===== src/rtl/hamming_frame_rx.sv =====
// hamming_frame_rx: serial Hamming(7,4) receiver. Corrects single-bit errors
// per codeword, packs nibbles (nibble 0 first, into the LSBs) into a
// width-bit word and presents it with a valid/ready handshake together with
// the number of codewords that had a nonzero syndrome.
module hamming_frame_rx #(
   parameter int width = 64
) (
   input  logic                             clk,
   input  logic                             rst,
   input  logic                             serial_in,
   input  logic                             bit_valid,
   input  logic                             sof,
   input  logic                             data_ready,
   output logic [width-1:0]                 data_out,
   output logic                             data_valid,
   output logic [$clog2(width/4+1)-1:0]     corr_count,
   output logic                             frame_err,
   output logic                             busy
);

   localparam int BLOCKS = width / 4;
   localparam int CNT_W  = $clog2(BLOCKS + 1);
   localparam int NIB_W  = (BLOCKS > 1) ? $clog2(BLOCKS) : 1;

   localparam logic [1:0] IDLE = 2'd0;
   localparam logic [1:0] RECV = 2'd1;
   localparam logic [1:0] HOLD = 2'd2;

   logic [1:0]        state_q, state_d;
   logic [5:0]        cw_q, cw_d;       // first six bits of the codeword, oldest in bit 0
   logic [2:0]        cnt_q, cnt_d;     // bit position within the current codeword
   logic [NIB_W-1:0]  nib_q, nib_d;     // nibble slot being filled
   logic [width-1:0]  data_q, data_d;
   logic [CNT_W-1:0]  corr_q, corr_d;
   logic              err_q, err_d;
   logic              valid_q, valid_d;
   logic              busy_q, busy_d;

   logic              start;            // accept this beat as d0 of codeword 0
   logic              shift;            // accept this beat as a continuation bit
   logic [4:0]        dec;              // {syndrome nonzero, corrected nibble}

   // Syndrome decode of a full codeword {p3,p2,p1,d3,d2,d1,d0}.
   function automatic logic [4:0] decode(input logic [6:0] c);
      logic [2:0] s;
      logic [3:0] d;
      d    = c[3:0];
      s[0] = c[4] ^ c[3] ^ c[2] ^ c[0];
      s[1] = c[5] ^ c[3] ^ c[1] ^ c[0];
      s[2] = c[6] ^ c[2] ^ c[1] ^ c[0];
      case (s)
         3'b111:  d[0] = ~d[0];
         3'b110:  d[1] = ~d[1];
         3'b101:  d[2] = ~d[2];
         3'b011:  d[3] = ~d[3];
         default: ;  // parity-bit error or clean: data untouched
      endcase
      return {|s, d};
   endfunction

   // Next-state, framing and decode logic.
   always_comb begin
      state_d = state_q;
      cw_d    = cw_q;
      cnt_d   = cnt_q;
      nib_d   = nib_q;
      data_d  = data_q;
      corr_d  = corr_q;
      err_d   = 1'b0;
      start   = 1'b0;
      shift   = 1'b0;
      dec     = '0;

      case (state_q)
         IDLE: begin
            if (bit_valid) begin
               if (sof) start = 1'b1;
               else     err_d = 1'b1;
            end
         end
         RECV: begin
            if (bit_valid) begin
               if (sof) begin
                  err_d = 1'b1;   // abort; this bit opens a new frame
                  start = 1'b1;
               end else begin
                  shift = 1'b1;
               end
            end
         end
         HOLD: begin
            if (data_ready) begin
               state_d = IDLE;
               if (bit_valid && sof) start = 1'b1;
               else if (bit_valid)   err_d = 1'b1;
            end else if (bit_valid) begin
               err_d = 1'b1;      // word not yet taken: any beat is dropped
            end
         end
         default: state_d = IDLE;
      endcase

      if (start) begin
         state_d = RECV;
         cw_d    = {serial_in, cw_q[5:1]};
         cnt_d   = 3'd1;
         nib_d   = '0;
         corr_d  = '0;
         data_d  = '0;
      end

      if (shift) begin
         cw_d = {serial_in, cw_q[5:1]};
         if (cnt_q == 3'd6) begin
            dec = decode({serial_in, cw_q});
            data_d[4*nib_q +: 4] = dec[3:0];
            if (dec[4] && corr_q != CNT_W'(BLOCKS)) corr_d = corr_q + 1'b1;
            cnt_d = 3'd0;
            if (nib_q == NIB_W'(BLOCKS - 1)) begin
               nib_d   = '0;
               state_d = HOLD;
            end else begin
               nib_d = nib_q + 1'b1;
            end
         end else begin
            cnt_d = cnt_q + 3'd1;
         end
      end

      valid_d = (state_d == HOLD);
      busy_d  = (state_d == RECV);
   end

   // State and output registers.
   always_ff @(posedge clk or negedge rst) begin
      if (!rst) begin
         state_q <= IDLE;
         cw_q    <= '0;
         cnt_q   <= '0;
         nib_q   <= '0;
         data_q  <= '0;
         corr_q  <= '0;
         err_q   <= 1'b0;
         valid_q <= 1'b0;
         busy_q  <= 1'b0;
      end else begin
         state_q <= state_d;
         cw_q    <= cw_d;
         cnt_q   <= cnt_d;
         nib_q   <= nib_d;
         data_q  <= data_d;
         corr_q  <= corr_d;
         err_q   <= err_d;
         valid_q <= valid_d;
         busy_q  <= busy_d;
      end
   end

   assign data_out   = data_q;
   assign data_valid = valid_q;
   assign corr_count = corr_q;
   assign frame_err  = err_q;
   assign busy       = busy_q;

endmodule


===== config.mk =====
export PLATFORM = asap7
export DESIGN_NAME = hamming_frame_rx
export DESIGN_NICKNAME = d
export VERILOG_FILES = /design/src/rtl/hamming_frame_rx.sv
export SDC_FILE = /design/constraint.sdc
export NUM_CORES = 1
export LEC_CHECK = 0
export BUFFER_PORTS_ARGS = -buffer_cell BUFx4_ASAP7_75t_R
export CORE_MARGIN = 0.75
export CORE_UTILIZATION = 52
export CORNER = BC
export DETAILED_ROUTE_END_ITERATION = 10
export PLACE_DENSITY = 0.89
export SLEW_MARGIN = 20
export SYNTH_ARGS = -nofsm -noshare
export SYNTH_HDL_FRONTEND = slang
export SYNTH_SLANG_ARGS = --single-unit

===== constraint.sdc =====
# times in ps, capacitances in fF
create_clock -name clk -period 187 [get_ports clk]
set_input_delay 37.4 -clock clk [delete_from_list [all_inputs] [get_ports clk]]
set_output_delay 37.4 -clock clk [all_outputs]
set_load 0.5 [all_outputs]

==> report_table.html, run 1 <==
<table>
<tr><th>Metric</th><th>Value</th></tr>
<tr><th colspan="2">Status</th></tr>
<tr><td>Outcome</td><td>finished, violations left</td></tr>
<tr><td>Violated checks</td><td>negative setup slack</td></tr>
<tr><th colspan="2">Route</th></tr>
<tr><td>Total length of routed wires</td><td>around 1700 um</td></tr>
<tr><td>Wire length on M2</td><td>506 um</td></tr>
<tr><td>Routed length on M3</td><td>~900 um</td></tr>
<tr><td>Detailed-router iteration count before antenna repair</td><td>4</td></tr>
<tr><td>DRC</td><td>0</td></tr>
<tr><td>Vias per cell</td><td>7.07</td></tr>
<tr><td>Total number of vias</td><td>5,648</td></tr>
<tr><td>DRC marker count from the first detailed-route iteration</td><td>between 150 and 200</td></tr>
<tr><td>Detail Route M4 WL</td><td>around 230 um</td></tr>
<tr><td>Number of antenna-violating nets in the routed design</td><td>0</td></tr>
<tr><td>Routed wire length per instance</td><td>between 2 and 2.5 um</td></tr>
<tr><th colspan="2">STA</th></tr>
<tr><td>Unrepaired setup endpoints after global routing</td><td>yes</td></tr>
<tr><td>Count of final setup violators</td><td>79</td></tr>
<tr><td>Measured slew at the worst slew-check pin</td><td>about 91 ps</td></tr>
<tr><td>Final Hold Violating Endpoints</td><td>0</td></tr>
<tr><td>Maximum frequency from static timing analysis</td><td>approximately 4800 MHz</td></tr>
<tr><td>Fin. max-slew vios</td><td>0</td></tr>
<tr><td>Post-layout minimum cycle time</td><td>207 ps</td></tr>
<tr><td>Post-layout worst setup margin</td><td>-19.9 ps</td></tr>
<tr><td>Relative slew slack</td><td>between 70% and 80%</td></tr>
<tr><td>Period Utilization, post-route</td><td>111%</td></tr>
<tr><td>Fin Clk Skew</td><td>between 3 and 4 ps</td></tr>
<tr><th colspan="2">Clocking</th></tr>
<tr><td>Htree depth</td><td>3</td></tr>
<tr><td>Largest buffer count on any clock path</td><td>2</td></tr>
<tr><td>Worst skew pair latency</td><td>approximately 50 ps</td></tr>
<tr><td>Total CTS buffers</td><td>9</td></tr>
<tr><td>CTS tree</td><td>done</td></tr>
<tr><td>CTS sink count</td><td>85</td></tr>
<tr><td>Clock-pin transition on the worst setup and hold timing paths</td><td>between 20 and 25 ps</td></tr>
<tr><td>Clk root buf</td><td>BUFx4</td></tr>
<tr><th colspan="2">Logic synthesis</th></tr>
<tr><td>Count of yosys warnings during synthesis</td><td>1</td></tr>
<tr><td>Mean post-synth cell area</td><td>0.140 um^2</td></tr>
<tr><td>Netlist Area Pre-Place</td><td>~67 um^2</td></tr>
<tr><td>Part of the Yosys area used for sequential elements</td><td>between 40% and 50%</td></tr>
<tr><td>Register bit total from synthesis</td><td>85</td></tr>
<tr><td>Distinct cells, synth</td><td>33</td></tr>
<tr><td>Cell count after synthesis</td><td>a little under 500</td></tr>
<tr><th colspan="2">Floorplan</th></tr>
<tr><td>Count of boundary I/O pins</td><td>78</td></tr>
<tr><td>Starting Density</td><td>about 54%</td></tr>
<tr><td>Die area</td><td>166 um^2</td></tr>
<tr><td>Die outline height</td><td>around 13 um</td></tr>
<tr><td>Standard-cell row count</td><td>41</td></tr>
<tr><td>Placeable core area</td><td>126 um^2</td></tr>
<tr><td>Die span in x</td><td>~13 um</td></tr>
<tr><th colspan="2">Critical path</th></tr>
<tr><td>Highest-delay cell along the critical path</td><td>DFFASRHQNx1</td></tr>
<tr><td>Largest fanout on the critical path</td><td>7</td></tr>
<tr><td>Crit path buffers/inverters</td><td>1</td></tr>
<tr><td>Peak per-stage delay on the critical path</td><td>45 ps</td></tr>
<tr><td>Endpoint of the most critical register-to-register path</td><td>data_out[38]</td></tr>
<tr><td>Start-to-end type of the worst setup path</td><td>reg2reg</td></tr>
<tr><td>Top delay family on crit path</td><td>simple AND/OR/NAND/NOR gates</td></tr>
<tr><td>Worst Setup End Kind</td><td>flop</td></tr>
<tr><td>Cells traversed along the worst timing path</td><td>BUFx6f &gt; XOR2x2 &gt; XNOR2x2 &gt; OR4x1 &gt; AND3x4 &gt; OA21x2</td></tr>
<tr><td>Crit path arrival time</td><td>approximately 250 ps</td></tr>
<tr><td>Number of cells on the critical path</td><td>6</td></tr>
<tr><td>Depth of the worst register-to-register path</td><td>6</td></tr>
<tr><td>Startpoint kind of the worst setup timing path</td><td>flop</td></tr>
<tr><td>Worst EP required</td><td>around 230 ps</td></tr>
<tr><td>R2r startpoint</td><td>cw_q[0]</td></tr>
<tr><td>Register-to-register setup slack</td><td>-20 ps</td></tr>
<tr><th colspan="2">Place</th></tr>
<tr><td>Post-detailed-placement cell area</td><td>approximately 85 um^2</td></tr>
<tr><td>Half-perimeter wire length after detailed placement</td><td>between 1000 and 1500 um</td></tr>
<tr><td>Routability-driven placement congestion ratio</td><td>approximately 0.65</td></tr>
<tr><td>Port Buffers</td><td>between 70 and 80</td></tr>
<tr><th colspan="2">Final layout</th></tr>
<tr><td>Fraction of final layout cells sized beyond drive strength 1</td><td>between 30% and 40%</td></tr>
<tr><td>Total inserted antenna cells</td><td>0</td></tr>
<tr><td>Layout-stage area growth over the synthesis result</td><td>38.2%</td></tr>
<tr><td>Layout Utilization</td><td>74.2%</td></tr>
<tr><td>Fin nets</td><td>718</td></tr>
<tr><td>Area of the multi-input gates</td><td>32.7 um^2</td></tr>
<tr><td>Seq. cell area</td><td>roughly 32 um^2</td></tr>
<tr><td>Most frequent cells in the layout</td><td>DFFASRHQNx1, TIEHIx1, INVx1</td></tr>
<tr><td>Design area</td><td>93.1 um^2</td></tr>
<tr><td>Count of fill cells added during filler insertion</td><td>532</td></tr>
<tr><th colspan="2">GRT</th></tr>
<tr><td>Via count of the first global-routing pass</td><td>5,289</td></tr>
<tr><td>Global-route wire length before repair</td><td>roughly 2700 um</td></tr>
<tr><td>Global routing usage summed across all routing layers</td><td>~13%</td></tr>
<tr><td>Total congestion overflow after global routing</td><td>0</td></tr>
<tr><td>Largest net degree at the start of global routing</td><td>43</td></tr>
<tr><th colspan="2">Worst hold path</th></tr>
<tr><td>Worst hold path class</td><td>in2async</td></tr>
<tr><th colspan="2">Power and ir drop</th></tr>
<tr><td>Worst IR Drop VDD</td><td>just under 8000 uV</td></tr>
<tr><td>Portion of total power attributed to sequential cells</td><td>between 20% and 30%</td></tr>
<tr><td>Internal power consumption</td><td>approximately 1.1 mW</td></tr>
<tr><td>Net switching component of the power</td><td>~0.79 mW</td></tr>
<tr><td>Sw frac</td><td>41.1%</td></tr>
<tr><td>Portion of total power attributed to the clock network</td><td>between 20% and 30%</td></tr>
<tr><td>Power share of the combinational group</td><td>about half</td></tr>
<tr><td>Static leakage</td><td>56.1 nW</td></tr>
<tr><td>Overall power consumption</td><td>1.93 mW</td></tr>
<tr><td>PD cells</td><td>around 21,000 mW/mm^2</td></tr>
<tr><th colspan="2">Run</th></tr>
<tr><td>Max_cap viols</td><td>0</td></tr>
</table>
==> worst max path at each step <==
stage | from | endpoint | slack [ps]
floorplan | state_q[1] | data_out[57] | -8
global placement | bit_valid | data_out[54] | -16
detailed placement | sof | data_out[40] | -19
CTS | cw_q[2] | data_out[7] | -16
global route | cw_q[0] | data_out[38] | -22
finish | cw_q[0] | data_out[38] | -20
==> worst register-to-register path, stage by stage, from the launching register on <==
cell         delay, ps
DFFASRHQNx1         45
BUFx6f              18
XOR2x2              28
XNOR2x2             29
OR4x1               37
AND3x4              27
OA21x2              20
==> synth_stat cells (all sizes together) <==
master	n	area share (%)
XOR2	5	1.2
TIEHI	1	0.065
OR2	5	0.65
AO21	45	5.9
XNOR2	9	2.2
OR3	51	6.6
AND3	34	4.4
AO31	4	1.4
OAI21	39	6.7
OR4	7	1.1
AND2	14	1.8
AOI21	5	0.87
DFFASRHQN	85	48
OR5	5	0.87
BUF	19	2.2
NOR2	8	1.0
AO32	1	0.17
AND4	10	1.5
NAND3	3	0.71
NAND2	16	2.2
OA21	16	2.4
INV	87	5.7
AND5	4	0.95
OA211	8	1.4
==> flip-flops by register name (all words and copies together), names as in the netlist <==
| register | flops |
|---|---|
| nib_q | 4 |
| cnt_q | 3 |
| state_q | 1 |
| data_out | 64 |
| cw_q | 6 |
| busy | 1 |
| corr_count | 5 |
| frame_err | 1 |
==> stage by stage <==
stage	setup slack [ps]	hold WS [ps]	std cells	TNS (ps)
after global routing	-22.0	5.18	799	-1216
after floorplan	-8.41	20.5	565	-168
after detailed placement	-19.0	46.2	756	-932
after global placement	-15.7	45.8	756	-712
after CTS	-16.0	0.229	792	-736
final	-19.9	10.4	799	-997
==> metal layers <==
metal | GRT usage [%] | vias up | share of wire (%)
M1 | - | 1997 | -
M2 | 27.8 | 3024 | 30
M3 | 28.1 | 548 | 54
M4 | 3.26 | 79 | 13
M5 | 4.26 | 0 | 3.3
M6 | 0 | 0 | 0
M7 | 0 | - | 0
==> final cells by class <==
cell class / count / share of cell area [%]
clock buffers: 13 / 1.93
clock inverters: 3 / 0.297
inverters: 87 / 4.15
multi-input cells: 292 / 35.1
flip-flops and latches: 85 / 34.6
well taps: 82 / 2.57
tie cells: 85 / 3.99
repair buffers: 152 / 17.4
==> power groups by stage <==
stage	clock [mW]	combinational (mW)	sequential, mW
after detailed placement	0	0.784	0.466
after floorplan	0	0.606	0.468
after global placement	0	0.769	0.466
after CTS	0.506	0.928	0.453
final	0.506	0.971	0.453
after global routing	0.527	0.992	0.454
==> kinds of logic (layout without fill, tap and decap cells) <==
kind of cell	count (synthesis)	in the layout	synth area share [%]
xor+xnor	14	14	3.37
simple gates	157	160	21.9
buf+inv	106	255	7.96
flops	85	85	47.8
compound gates	118	118	18.9
other cells	1	85	0.0649
==> timing repair <==
action,in CTS,in global routing
cloned,7,0
hold buffers,0,1
hold endpoints to repair,0,10
setup buffers,13,7
gates resized for setup,49,16
pin swaps,50,43
setup endpoints to repair,78,84
(Power assumes the default switching activity.)
==> run 2: changes to the inputs <==
--- a/config.mk
+++ b/config.mk
@@ -7,10 +7,11 @@
 export LEC_CHECK = 0
 export BUFFER_PORTS_ARGS = -buffer_cell BUFx4_ASAP7_75t_R
 export CORE_MARGIN = 0.75
-export CORE_UTILIZATION = 52
+export CORE_UTILIZATION = 58
 export CORNER = BC
 export DETAILED_ROUTE_END_ITERATION = 10
-export PLACE_DENSITY = 0.89
+export PLACE_DENSITY = 0.93
+export REMOVE_ABC_BUFFERS = 1
 export SLEW_MARGIN = 20
 export SYNTH_ARGS = -nofsm -noshare
 export SYNTH_HDL_FRONTEND = slang
==> constraint.sdc (replaced) <==
# times in ps, capacitances in fF
create_clock -name clk -period 230 [get_ports clk]
set_input_delay 46 -clock clk [delete_from_list [all_inputs] [get_ports clk]]
set_output_delay 46 -clock clk [all_outputs]
set_load 0.5 [all_outputs]
==> report_table.html, run 2 (same netlist as run 1, synthesis figures left out) <==
<table>
<tr><th>Metric</th><th>Value</th></tr>
<tr><th colspan="2">Route</th></tr>
<tr><td>Total number of vias</td><td>approximately 5,100</td></tr>
<tr><td>Vias per cell</td><td>slightly above 7</td></tr>
<tr><td>Detailed-router iteration count before antenna repair</td><td>4</td></tr>
<tr><td>Total length of routed wires</td><td>between 1000 and 1500 um</td></tr>
<tr><td>Routed wire length per instance</td><td>between 1.5 and 2 um</td></tr>
<tr><td>Number of antenna-violating nets in the routed design</td><td>0</td></tr>
<tr><td>DRC</td><td>0</td></tr>
<tr><td>DRC marker count from the first detailed-route iteration</td><td>177</td></tr>
<tr><th colspan="2">Power and ir drop</th></tr>
<tr><td>Sw frac</td><td>44.3%</td></tr>
<tr><td>PD cells</td><td>approximately 16,000 mW/mm^2</td></tr>
<tr><td>Portion of total power attributed to sequential cells</td><td>roughly 29%</td></tr>
<tr><td>Worst IR Drop VDD</td><td>approximately 8400 uV</td></tr>
<tr><td>Power share of the combinational group</td><td>between 40% and 50%</td></tr>
<tr><td>Internal power consumption</td><td>0.722 mW</td></tr>
<tr><td>Static leakage</td><td>~44 nW</td></tr>
<tr><td>Portion of total power attributed to the clock network</td><td>29.3%</td></tr>
<tr><td>Overall power consumption</td><td>between 1 and 1.5 mW</td></tr>
<tr><td>Net switching component of the power</td><td>between 0.5 and 0.6 mW</td></tr>
<tr><th colspan="2">GRT</th></tr>
<tr><td>Via count of the first global-routing pass</td><td>4,823</td></tr>
<tr><td>Total congestion overflow after global routing</td><td>0</td></tr>
<tr><td>Global-route wire length before repair</td><td>around 2300 um</td></tr>
<tr><td>Largest net degree at the start of global routing</td><td>between 80 and 90</td></tr>
<tr><td>Global routing usage summed across all routing layers</td><td>approximately 11%</td></tr>
<tr><th colspan="2">Status</th></tr>
<tr><td>Outcome</td><td>completed</td></tr>
<tr><th colspan="2">STA</th></tr>
<tr><td>Unrepaired setup endpoints after global routing</td><td>no</td></tr>
<tr><td>Fin Clk Skew</td><td>around 3.3 ps</td></tr>
<tr><td>Fin. max-slew vios</td><td>0</td></tr>
<tr><td>Setup TNS</td><td>0 ps</td></tr>
<tr><td>Hold WS</td><td>14.3 ps</td></tr>
<tr><td>Measured slew at the worst slew-check pin</td><td>a little under 200 ps</td></tr>
<tr><td>Relative slew slack</td><td>roughly 38%</td></tr>
<tr><td>Final Hold Violating Endpoints</td><td>0</td></tr>
<tr><td>Count of final setup violators</td><td>0</td></tr>
<tr><td>Period Utilization, post-route</td><td>a little under 100%</td></tr>
<tr><td>Post-layout minimum cycle time</td><td>between 200 and 250 ps</td></tr>
<tr><td>Maximum frequency from static timing analysis</td><td>between 4000 and 5000 MHz</td></tr>
<tr><th colspan="2">Clocking</th></tr>
<tr><td>Total CTS buffers</td><td>9</td></tr>
<tr><td>Largest buffer count on any clock path</td><td>2</td></tr>
<tr><td>CTS tree</td><td>done</td></tr>
<tr><td>Number of buffers inserted by post-CTS setup repair</td><td>0</td></tr>
<tr><td>Worst skew pair latency</td><td>about 48 ps</td></tr>
<tr><td>Htree depth</td><td>3</td></tr>
<tr><td>Clock-pin transition on the worst setup and hold timing paths</td><td>~20 ps</td></tr>
<tr><td>Clk root buf</td><td>BUFx4</td></tr>
<tr><td>CTS sink count</td><td>between 80 and 90</td></tr>
<tr><th colspan="2">Critical path</th></tr>
<tr><td>Start-to-end type of the worst setup path</td><td>reg2reg</td></tr>
<tr><td>Top delay family on crit path</td><td>flip-flops</td></tr>
<tr><td>Crit path arrival time</td><td>around 260 ps</td></tr>
<tr><td>Startpoint kind of the worst setup timing path</td><td>flop</td></tr>
<tr><td>Crit path buffers/inverters</td><td>0</td></tr>
<tr><td>Peak per-stage delay on the critical path</td><td>around 66 ps</td></tr>
<tr><td>Worst EP required</td><td>~270 ps</td></tr>
<tr><td>Cells traversed along the worst timing path</td><td>XNOR2x1 &gt; XOR2x2 &gt; OR4x1 &gt; AND3x1 &gt; OA21x2</td></tr>
<tr><td>Worst Setup End Kind</td><td>flop</td></tr>
<tr><td>Largest fanout on the critical path</td><td>7</td></tr>
<tr><td>Highest-delay cell along the critical path</td><td>DFFASRHQNx1</td></tr>
<tr><th colspan="2">Run</th></tr>
<tr><td>Max_cap viols</td><td>0</td></tr>
<tr><th colspan="2">Final layout</th></tr>
<tr><td>Most frequent cells in the layout</td><td>BUFx4, DFFASRHQNx1, TIEHIx1</td></tr>
<tr><td>Count of fill cells added during filler insertion</td><td>roughly 550</td></tr>
<tr><td>Fin nets</td><td>around 650</td></tr>
<tr><td>Most common cell after layout, fill and taps aside</td><td>BUFx4</td></tr>
<tr><td>Total inserted antenna cells</td><td>0</td></tr>
<tr><td>Area of the multi-input gates</td><td>29.8 um^2</td></tr>
<tr><td>Seq. cell area</td><td>32.2 um^2</td></tr>
<tr><td>Fraction of final layout cells sized beyond drive strength 1</td><td>a little over a quarter</td></tr>
<tr><td>Layout-stage area growth over the synthesis result</td><td>22.3%</td></tr>
<tr><td>Layout Utilization</td><td>approximately 73%</td></tr>
<tr><td>Flip-flop count of the largest register, all copies and words added</td><td>64</td></tr>
<tr><th colspan="2">Place</th></tr>
<tr><td>Port Buffers</td><td>77</td></tr>
<tr><td>Half-perimeter wire length after detailed placement</td><td>between 1000 and 1500 um</td></tr>
<tr><td>Routability-driven placement congestion ratio</td><td>a little over 0.6</td></tr>
<tr><th colspan="2">Floorplan</th></tr>
<tr><td>Die span in x</td><td>around 12 um</td></tr>
<tr><td>Die area</td><td>roughly 150 um^2</td></tr>
<tr><td>Standard-cell row count</td><td>39</td></tr>
<tr><td>Die outline height</td><td>between 10 and 15 um</td></tr>
<tr><td>Placeable core area</td><td>between 100 and 150 um^2</td></tr>
<tr><td>Count of boundary I/O pins</td><td>78</td></tr>
<tr><td>Starting Density</td><td>between 50% and 60%</td></tr>
<tr><th colspan="2">Worst hold path</th></tr>
<tr><td>Worst hold path class</td><td>in2async</td></tr>
</table>
## run 2: changes by cell type in the layout (fill, tap and decap cells not counted), moves of 4 or more
cell and change:
NAND2x1 +11, BUFx3 -43, BUFx6f -18, NAND2x2 -11
AND4x2 -4, AND3x1 +6, AND3x4 -7, BUFx4f -5
AND2x4 -4, AND4x1 +4
## run 2: worst paths after layout
check                        startpoint            to  slack, ps  cells after the start
max reg2reg                     cw_q[0]   data_out[7]          8                      5
max                             cw_q[0]   data_out[7]          8                      5
min in group clk              serial_in       cw_q[5]         17                      2
min                                 rst  data_out[34]         14                      1
min reg2reg                data_out[40]  data_out[40]         46                      2
max in group asynchronous           rst  data_out[62]        156                      1
## run 2: power by group through the flow
stage | logic, mW | registers, mW | clock network, mW
after global placement | 0.520 | 0.389 | 0
final | 0.537 | 0.379 | 0.380
after CTS | 0.531 | 0.380 | 0.379
after detailed placement | 0.530 | 0.390 | 0
after global routing | 0.552 | 0.381 | 0.397
after floorplan | 0.448 | 0.388 | 0
## run 2: per-layer routing
layer	global-route usage, %	vias to the layer above	share of wire (%)	wire length (um)
M7	0	-	0	0
M6	0	0	0	0
M5	2.84	0	2.8	39
M4	2.87	57	11	158
M3	24.9	454	54	749
M2	25.5	2774	32	444
M1	-	1854	-	-
## run 2: area by class of cell
type	count	area share, %
Sequential cell	85	39.1
Tie cell	85	4.51
Timing Repair Buffer	85	10.5
Tap cell	78	2.76
Multi-Input combinational cell	289	36.1
Clock buffer	12	1.89
Clock inverter	4	0.407
Inverter	87	4.69
## run 2: worst register-to-register path, delay by kind of cell (launching register included)
| family | cells | stage delay [ps] |
|---|---|---|
| and+or+nand+nor | 2 | 56 |
| xor gates and xnor gates | 2 | 63 |
| AOI/OAI and AO/OA | 1 | 25 |
| DFF | 1 | 66 |
## run 2: through the flow
step / setup WS [ps] / cells / instance area (um^2)
floorplan: -34.9 / 546 / 69.6
global placement: 8.64 / 709 / 80.5
detailed placement: 7.16 / 709 / 80.5
CTS: 6.38 / 725 / 82.4
global route: 3.01 / 725 / 82.4
finish: 7.77 / 725 / 82.4
## run 2: timing repair
action                                  4_1_cts  5_1_grt
resized for setup                             0        1
hold buffers                                  0        0
hold endpoints to repair                      0        0
endpoints found under the setup margin        0        2
==> run 3: changes to the inputs <==
--- a/config.mk
+++ b/config.mk
@@ -5,12 +5,14 @@
 export SDC_FILE = /design/constraint.sdc
 export NUM_CORES = 1
 export LEC_CHECK = 0
+export ABC_AREA = 1
 export BUFFER_PORTS_ARGS = -buffer_cell BUFx4_ASAP7_75t_R
 export CORE_MARGIN = 0.75
-export CORE_UTILIZATION = 58
+export CORE_UTILIZATION = 59
 export CORNER = BC
+export CTS_BUF_LIST = BUFx4_ASAP7_75t_R BUFx8_ASAP7_75t_R
 export DETAILED_ROUTE_END_ITERATION = 10
-export PLACE_DENSITY = 0.93
+export PLACE_DENSITY = 0.83
 export REMOVE_ABC_BUFFERS = 1
 export SLEW_MARGIN = 20
 export SYNTH_ARGS = -nofsm -noshare
==> report_table.html, run 3 <==
<table>
<tr><th>Metric</th><th>Value</th></tr>
<tr><th colspan="2">STA</th></tr>
<tr><td>Unrepaired setup endpoints after global routing</td><td>no</td></tr>
<tr><td>Period Utilization, post-route</td><td>between 90% and 100%</td></tr>
<tr><td>Post-layout minimum cycle time</td><td>~220 ps</td></tr>
<tr><td>Fin Clk Skew</td><td>about 4.2 ps</td></tr>
<tr><td>Count of final setup violators</td><td>0</td></tr>
<tr><td>Hold WS</td><td>between 15 and 20 ps</td></tr>
<tr><td>Measured slew at the worst slew-check pin</td><td>between 150 and 200 ps</td></tr>
<tr><td>Setup TNS</td><td>0 ps</td></tr>
<tr><td>Relative slew slack</td><td>40.8%</td></tr>
<tr><td>Final Hold Violating Endpoints</td><td>0</td></tr>
<tr><td>Maximum frequency from static timing analysis</td><td>4470 MHz</td></tr>
<tr><td>Fin. max-slew vios</td><td>0</td></tr>
<tr><th colspan="2">Critical path</th></tr>
<tr><td>R2r startpoint</td><td>cw_q[0]</td></tr>
<tr><td>Crit path arrival time</td><td>257 ps</td></tr>
<tr><td>Depth of the worst register-to-register path</td><td>6</td></tr>
<tr><td>Start point of the critical path</td><td>cw_q[0]</td></tr>
<tr><td>Largest fanout on the critical path</td><td>10</td></tr>
<tr><td>Peak per-stage delay on the critical path</td><td>between 50 and 60 ps</td></tr>
<tr><td>Cells traversed along the worst timing path</td><td>XOR2x2 &gt; XOR2x2 &gt; INVx3 &gt; NOR3x1 &gt; NOR2x2 &gt; OAI21x1</td></tr>
<tr><td>Start-to-end type of the worst setup path</td><td>reg2reg</td></tr>
<tr><td>Startpoint kind of the worst setup timing path</td><td>flop</td></tr>
<tr><td>Crit path buffers/inverters</td><td>1</td></tr>
<tr><td>Worst setup path endpoint</td><td>data_out[51]</td></tr>
<tr><td>Worst Setup End Kind</td><td>flop</td></tr>
<tr><td>Highest-delay cell along the critical path</td><td>DFFASRHQNx1</td></tr>
<tr><td>Top delay family on crit path</td><td>XOR/XNOR gates</td></tr>
<tr><td>Most Frequent Cell on Critical Path</td><td>XOR2x2</td></tr>
<tr><td>Number of cells on the critical path</td><td>6</td></tr>
<tr><td>Register-to-register setup slack</td><td>approximately 6.2 ps</td></tr>
<tr><td>Worst EP required</td><td>263 ps</td></tr>
<tr><td>Endpoint of the most critical register-to-register path</td><td>data_out[51]</td></tr>
<tr><th colspan="2">Route</th></tr>
<tr><td>Vias per cell</td><td>~6.4</td></tr>
<tr><td>Routed wire length per instance</td><td>about 1.8 um</td></tr>
<tr><td>Total number of vias</td><td>~4,700</td></tr>
<tr><td>Number of antenna-violating nets in the routed design</td><td>0</td></tr>
<tr><td>Total length of routed wires</td><td>roughly 1300 um</td></tr>
<tr><td>DRC marker count from the first detailed-route iteration</td><td>around 110</td></tr>
<tr><td>Detailed-router iteration count before antenna repair</td><td>4</td></tr>
<tr><td>DRC</td><td>0</td></tr>
<tr><th colspan="2">Logic synthesis</th></tr>
<tr><td>Cell count after synthesis</td><td>between 400 and 500</td></tr>
<tr><td>Part of the Yosys area used for sequential elements</td><td>a little under half</td></tr>
<tr><td>Dominant combinational cell family by area after synthesis</td><td>simple AND/OR/NAND/NOR gates</td></tr>
<tr><td>Most frequent cell after synthesis</td><td>INVx1</td></tr>
<tr><td>XOR/XNOR Fraction of Synth Area</td><td>under 10%</td></tr>
<tr><td>Compound-cell area share of the yosys netlist</td><td>roughly 17%</td></tr>
<tr><td>Distinct cells, synth</td><td>34</td></tr>
<tr><td>Most common flop cell mapped by yosys</td><td>DFFASRHQNx1</td></tr>
<tr><td>Biggest area consumer among synthesized cells</td><td>DFFASRHQNx1</td></tr>
<tr><td>Most area-consuming cells after synthesis</td><td>DFFASRHQNx1, OAI21x1, NAND2x1, INVx1, NAND3x1</td></tr>
<tr><td>Netlist Area Pre-Place</td><td>70.0 um^2</td></tr>
<tr><td>Post-synth top cells</td><td>INVx1, DFFASRHQNx1, OAI21x1, NAND2x1, NOR2x1</td></tr>
<tr><td>Proportion of synthesized flip-flops having asynchronous set or reset</td><td>100%</td></tr>
<tr><td>Mean post-synth cell area</td><td>0.146 um^2</td></tr>
<tr><td>Post-synthesis adder-cell area fraction</td><td>0%</td></tr>
<tr><td>Share of synthesized cell area in and, or, nand and nor gates</td><td>around 25%</td></tr>
<tr><td>Register bit total from synthesis</td><td>85</td></tr>
<tr><td>Area share of the largest cell type after synthesis</td><td>between 40% and 50%</td></tr>
<tr><td>Count of yosys warnings during synthesis</td><td>1</td></tr>
<tr><th colspan="2">Final layout</th></tr>
<tr><td>Fin nets</td><td>between 600 and 700</td></tr>
<tr><td>Design area</td><td>between 80 and 90 um^2</td></tr>
<tr><td>Layout-stage area growth over the synthesis result</td><td>22.0%</td></tr>
<tr><td>Most common cell after layout, fill and taps aside</td><td>INVx1</td></tr>
<tr><td>Flip-flop count of the largest register, all copies and words added</td><td>64</td></tr>
<tr><td>Fraction of final layout cells sized beyond drive strength 1</td><td>approximately a quarter</td></tr>
<tr><td>Most frequent cells in the layout</td><td>INVx1, BUFx4, DFFASRHQNx1, TIEHIx1, OAI21x1</td></tr>
<tr><td>Total inserted antenna cells</td><td>0</td></tr>
<tr><td>Count of fill cells added during filler insertion</td><td>around 600</td></tr>
<tr><td>Layout Utilization</td><td>approximately 73%</td></tr>
<tr><th colspan="2">Clocking</th></tr>
<tr><td>Largest buffer count on any clock path</td><td>2</td></tr>
<tr><td>Post-cts gate resize count</td><td>0</td></tr>
<tr><td>Clk root buf</td><td>BUFx4</td></tr>
<tr><td>CTS tree</td><td>done</td></tr>
<tr><td>Worst skew pair latency</td><td>49 ps</td></tr>
<tr><td>Htree depth</td><td>3</td></tr>
<tr><td>Clock-pin transition on the worst setup and hold timing paths</td><td>19 ps</td></tr>
<tr><td>Number of buffers inserted by post-CTS setup repair</td><td>0</td></tr>
<tr><td>Total CTS buffers</td><td>9</td></tr>
<tr><td>Hold-fix buffer count after cts</td><td>0</td></tr>
<tr><td>CTS sink count</td><td>85</td></tr>
<tr><th colspan="2">GRT</th></tr>
<tr><td>Via count of the first global-routing pass</td><td>4,541</td></tr>
<tr><td>Largest net degree at the start of global routing</td><td>between 80 and 90</td></tr>
<tr><td>Total congestion overflow after global routing</td><td>0</td></tr>
<tr><td>Global-route wire length before repair</td><td>around 2200 um</td></tr>
<tr><td>Global routing usage summed across all routing layers</td><td>between 10% and 20%</td></tr>
<tr><th colspan="2">Power and ir drop</th></tr>
<tr><td>PD cells</td><td>13,700 mW/mm^2</td></tr>
<tr><td>Static leakage</td><td>around 45 nW</td></tr>
<tr><td>Worst IR Drop VDD</td><td>10,600 uV</td></tr>
<tr><th colspan="2">Floorplan</th></tr>
<tr><td>Placeable core area</td><td>between 100 and 150 um^2</td></tr>
<tr><td>Starting Density</td><td>between 50% and 60%</td></tr>
<tr><td>Standard-cell row count</td><td>40</td></tr>
<tr><td>Die span in x</td><td>between 10 and 15 um</td></tr>
<tr><td>Die area</td><td>roughly 150 um^2</td></tr>
<tr><td>Die outline height</td><td>around 12 um</td></tr>
<tr><td>Count of boundary I/O pins</td><td>just under 80</td></tr>
<tr><th colspan="2">Status</th></tr>
<tr><td>Outcome</td><td>completed</td></tr>
<tr><th colspan="2">Place</th></tr>
<tr><td>Post-detailed-placement cell area</td><td>approximately 84 um^2</td></tr>
<tr><td>Half-perimeter wire length after detailed placement</td><td>973 um</td></tr>
<tr><td>Routability-driven placement congestion ratio</td><td>~0.57</td></tr>
<tr><td>Port Buffers</td><td>77</td></tr>
<tr><th colspan="2">Run</th></tr>
<tr><td>Max_cap viols</td><td>0</td></tr>
<tr><th colspan="2">Worst hold path</th></tr>
<tr><td>Source of the worst hold timing path</td><td>serial_in</td></tr>
<tr><td>Worst hold path class</td><td>in2reg</td></tr>
</table>
-- run 3: kinds of logic after synthesis --
family | Yosys count
AOI/OAI and AO/OA | 106
buffers and inverters | 116
and+or+nand+nor | 159
xor gates and xnor gates | 13
other | 1
DFF | 85
-- run 3: report_power, final --
part	leakage [nW]	switching [mW]	internal, mW
registers	8.57	0.0210	0.337
clock network	1.27	0.180	0.165
logic	34.8	0.322	0.145
-- run 3: layout make-up --
class | instances | area (um^2) | share of cell area, %
inverter | 105 | 4.75 | 5.57
tie | 85 | 3.72 | 4.36
sequential | 85 | 32.2 | 37.7
multi-input combinational | 278 | 31.8 | 37.2
timing repair buffer | 88 | 8.94 | 10.5
tap | 80 | 2.33 | 2.73
clock inverter | 1 | 0.0729 | 0.0854
clock buffer | 14 | 1.57 | 1.84
-- run 3: through the flow --
stage	std cells	power (mW)	setup WS, ps
floorplan	553	0.758	-130
global placement	720	0.825	11.9
detailed placement	720	0.830	8.36
CTS	735	1.17	7.37
global route	736	1.21	1.83
finish	736	1.17	6.24
-- run 3: worst min-delay path by stage --
stage,to,slack [ps],cells after the start
after CTS,cw_q[5],17,2
after global routing,cw_q[5],15,2
after detailed placement,corr_count[2],38,1
after floorplan,busy,29,0
after global placement,corr_count[2],38,1
final,cw_q[5],18,2
-- run 3: worst reg2reg max path: cells and delay by family (launching register included) --
family,cells,stage delay [ps]
DFF,1,59
buffers and inverters,1,14
and+or+nand+nor,2,47
AOI/OAI and AO/OA,1,20
xor gates and xnor gates,2,70
-- run 3: layer usage --
metal / vias to the layer above / wire length (um) / global-route usage, % / part of all wire, %
M7: - / 0 / 0 / 0
M6: 0 / 0 / 0 / 0
M5: 0 / 39 / 2.64 / 3.0
M4: 51 / 110 / 3.50 / 8.5
M3: 271 / 683 / 22.7 / 53
M2: 2625 / 460 / 25.0 / 36
M1: 1759 / - / - / -
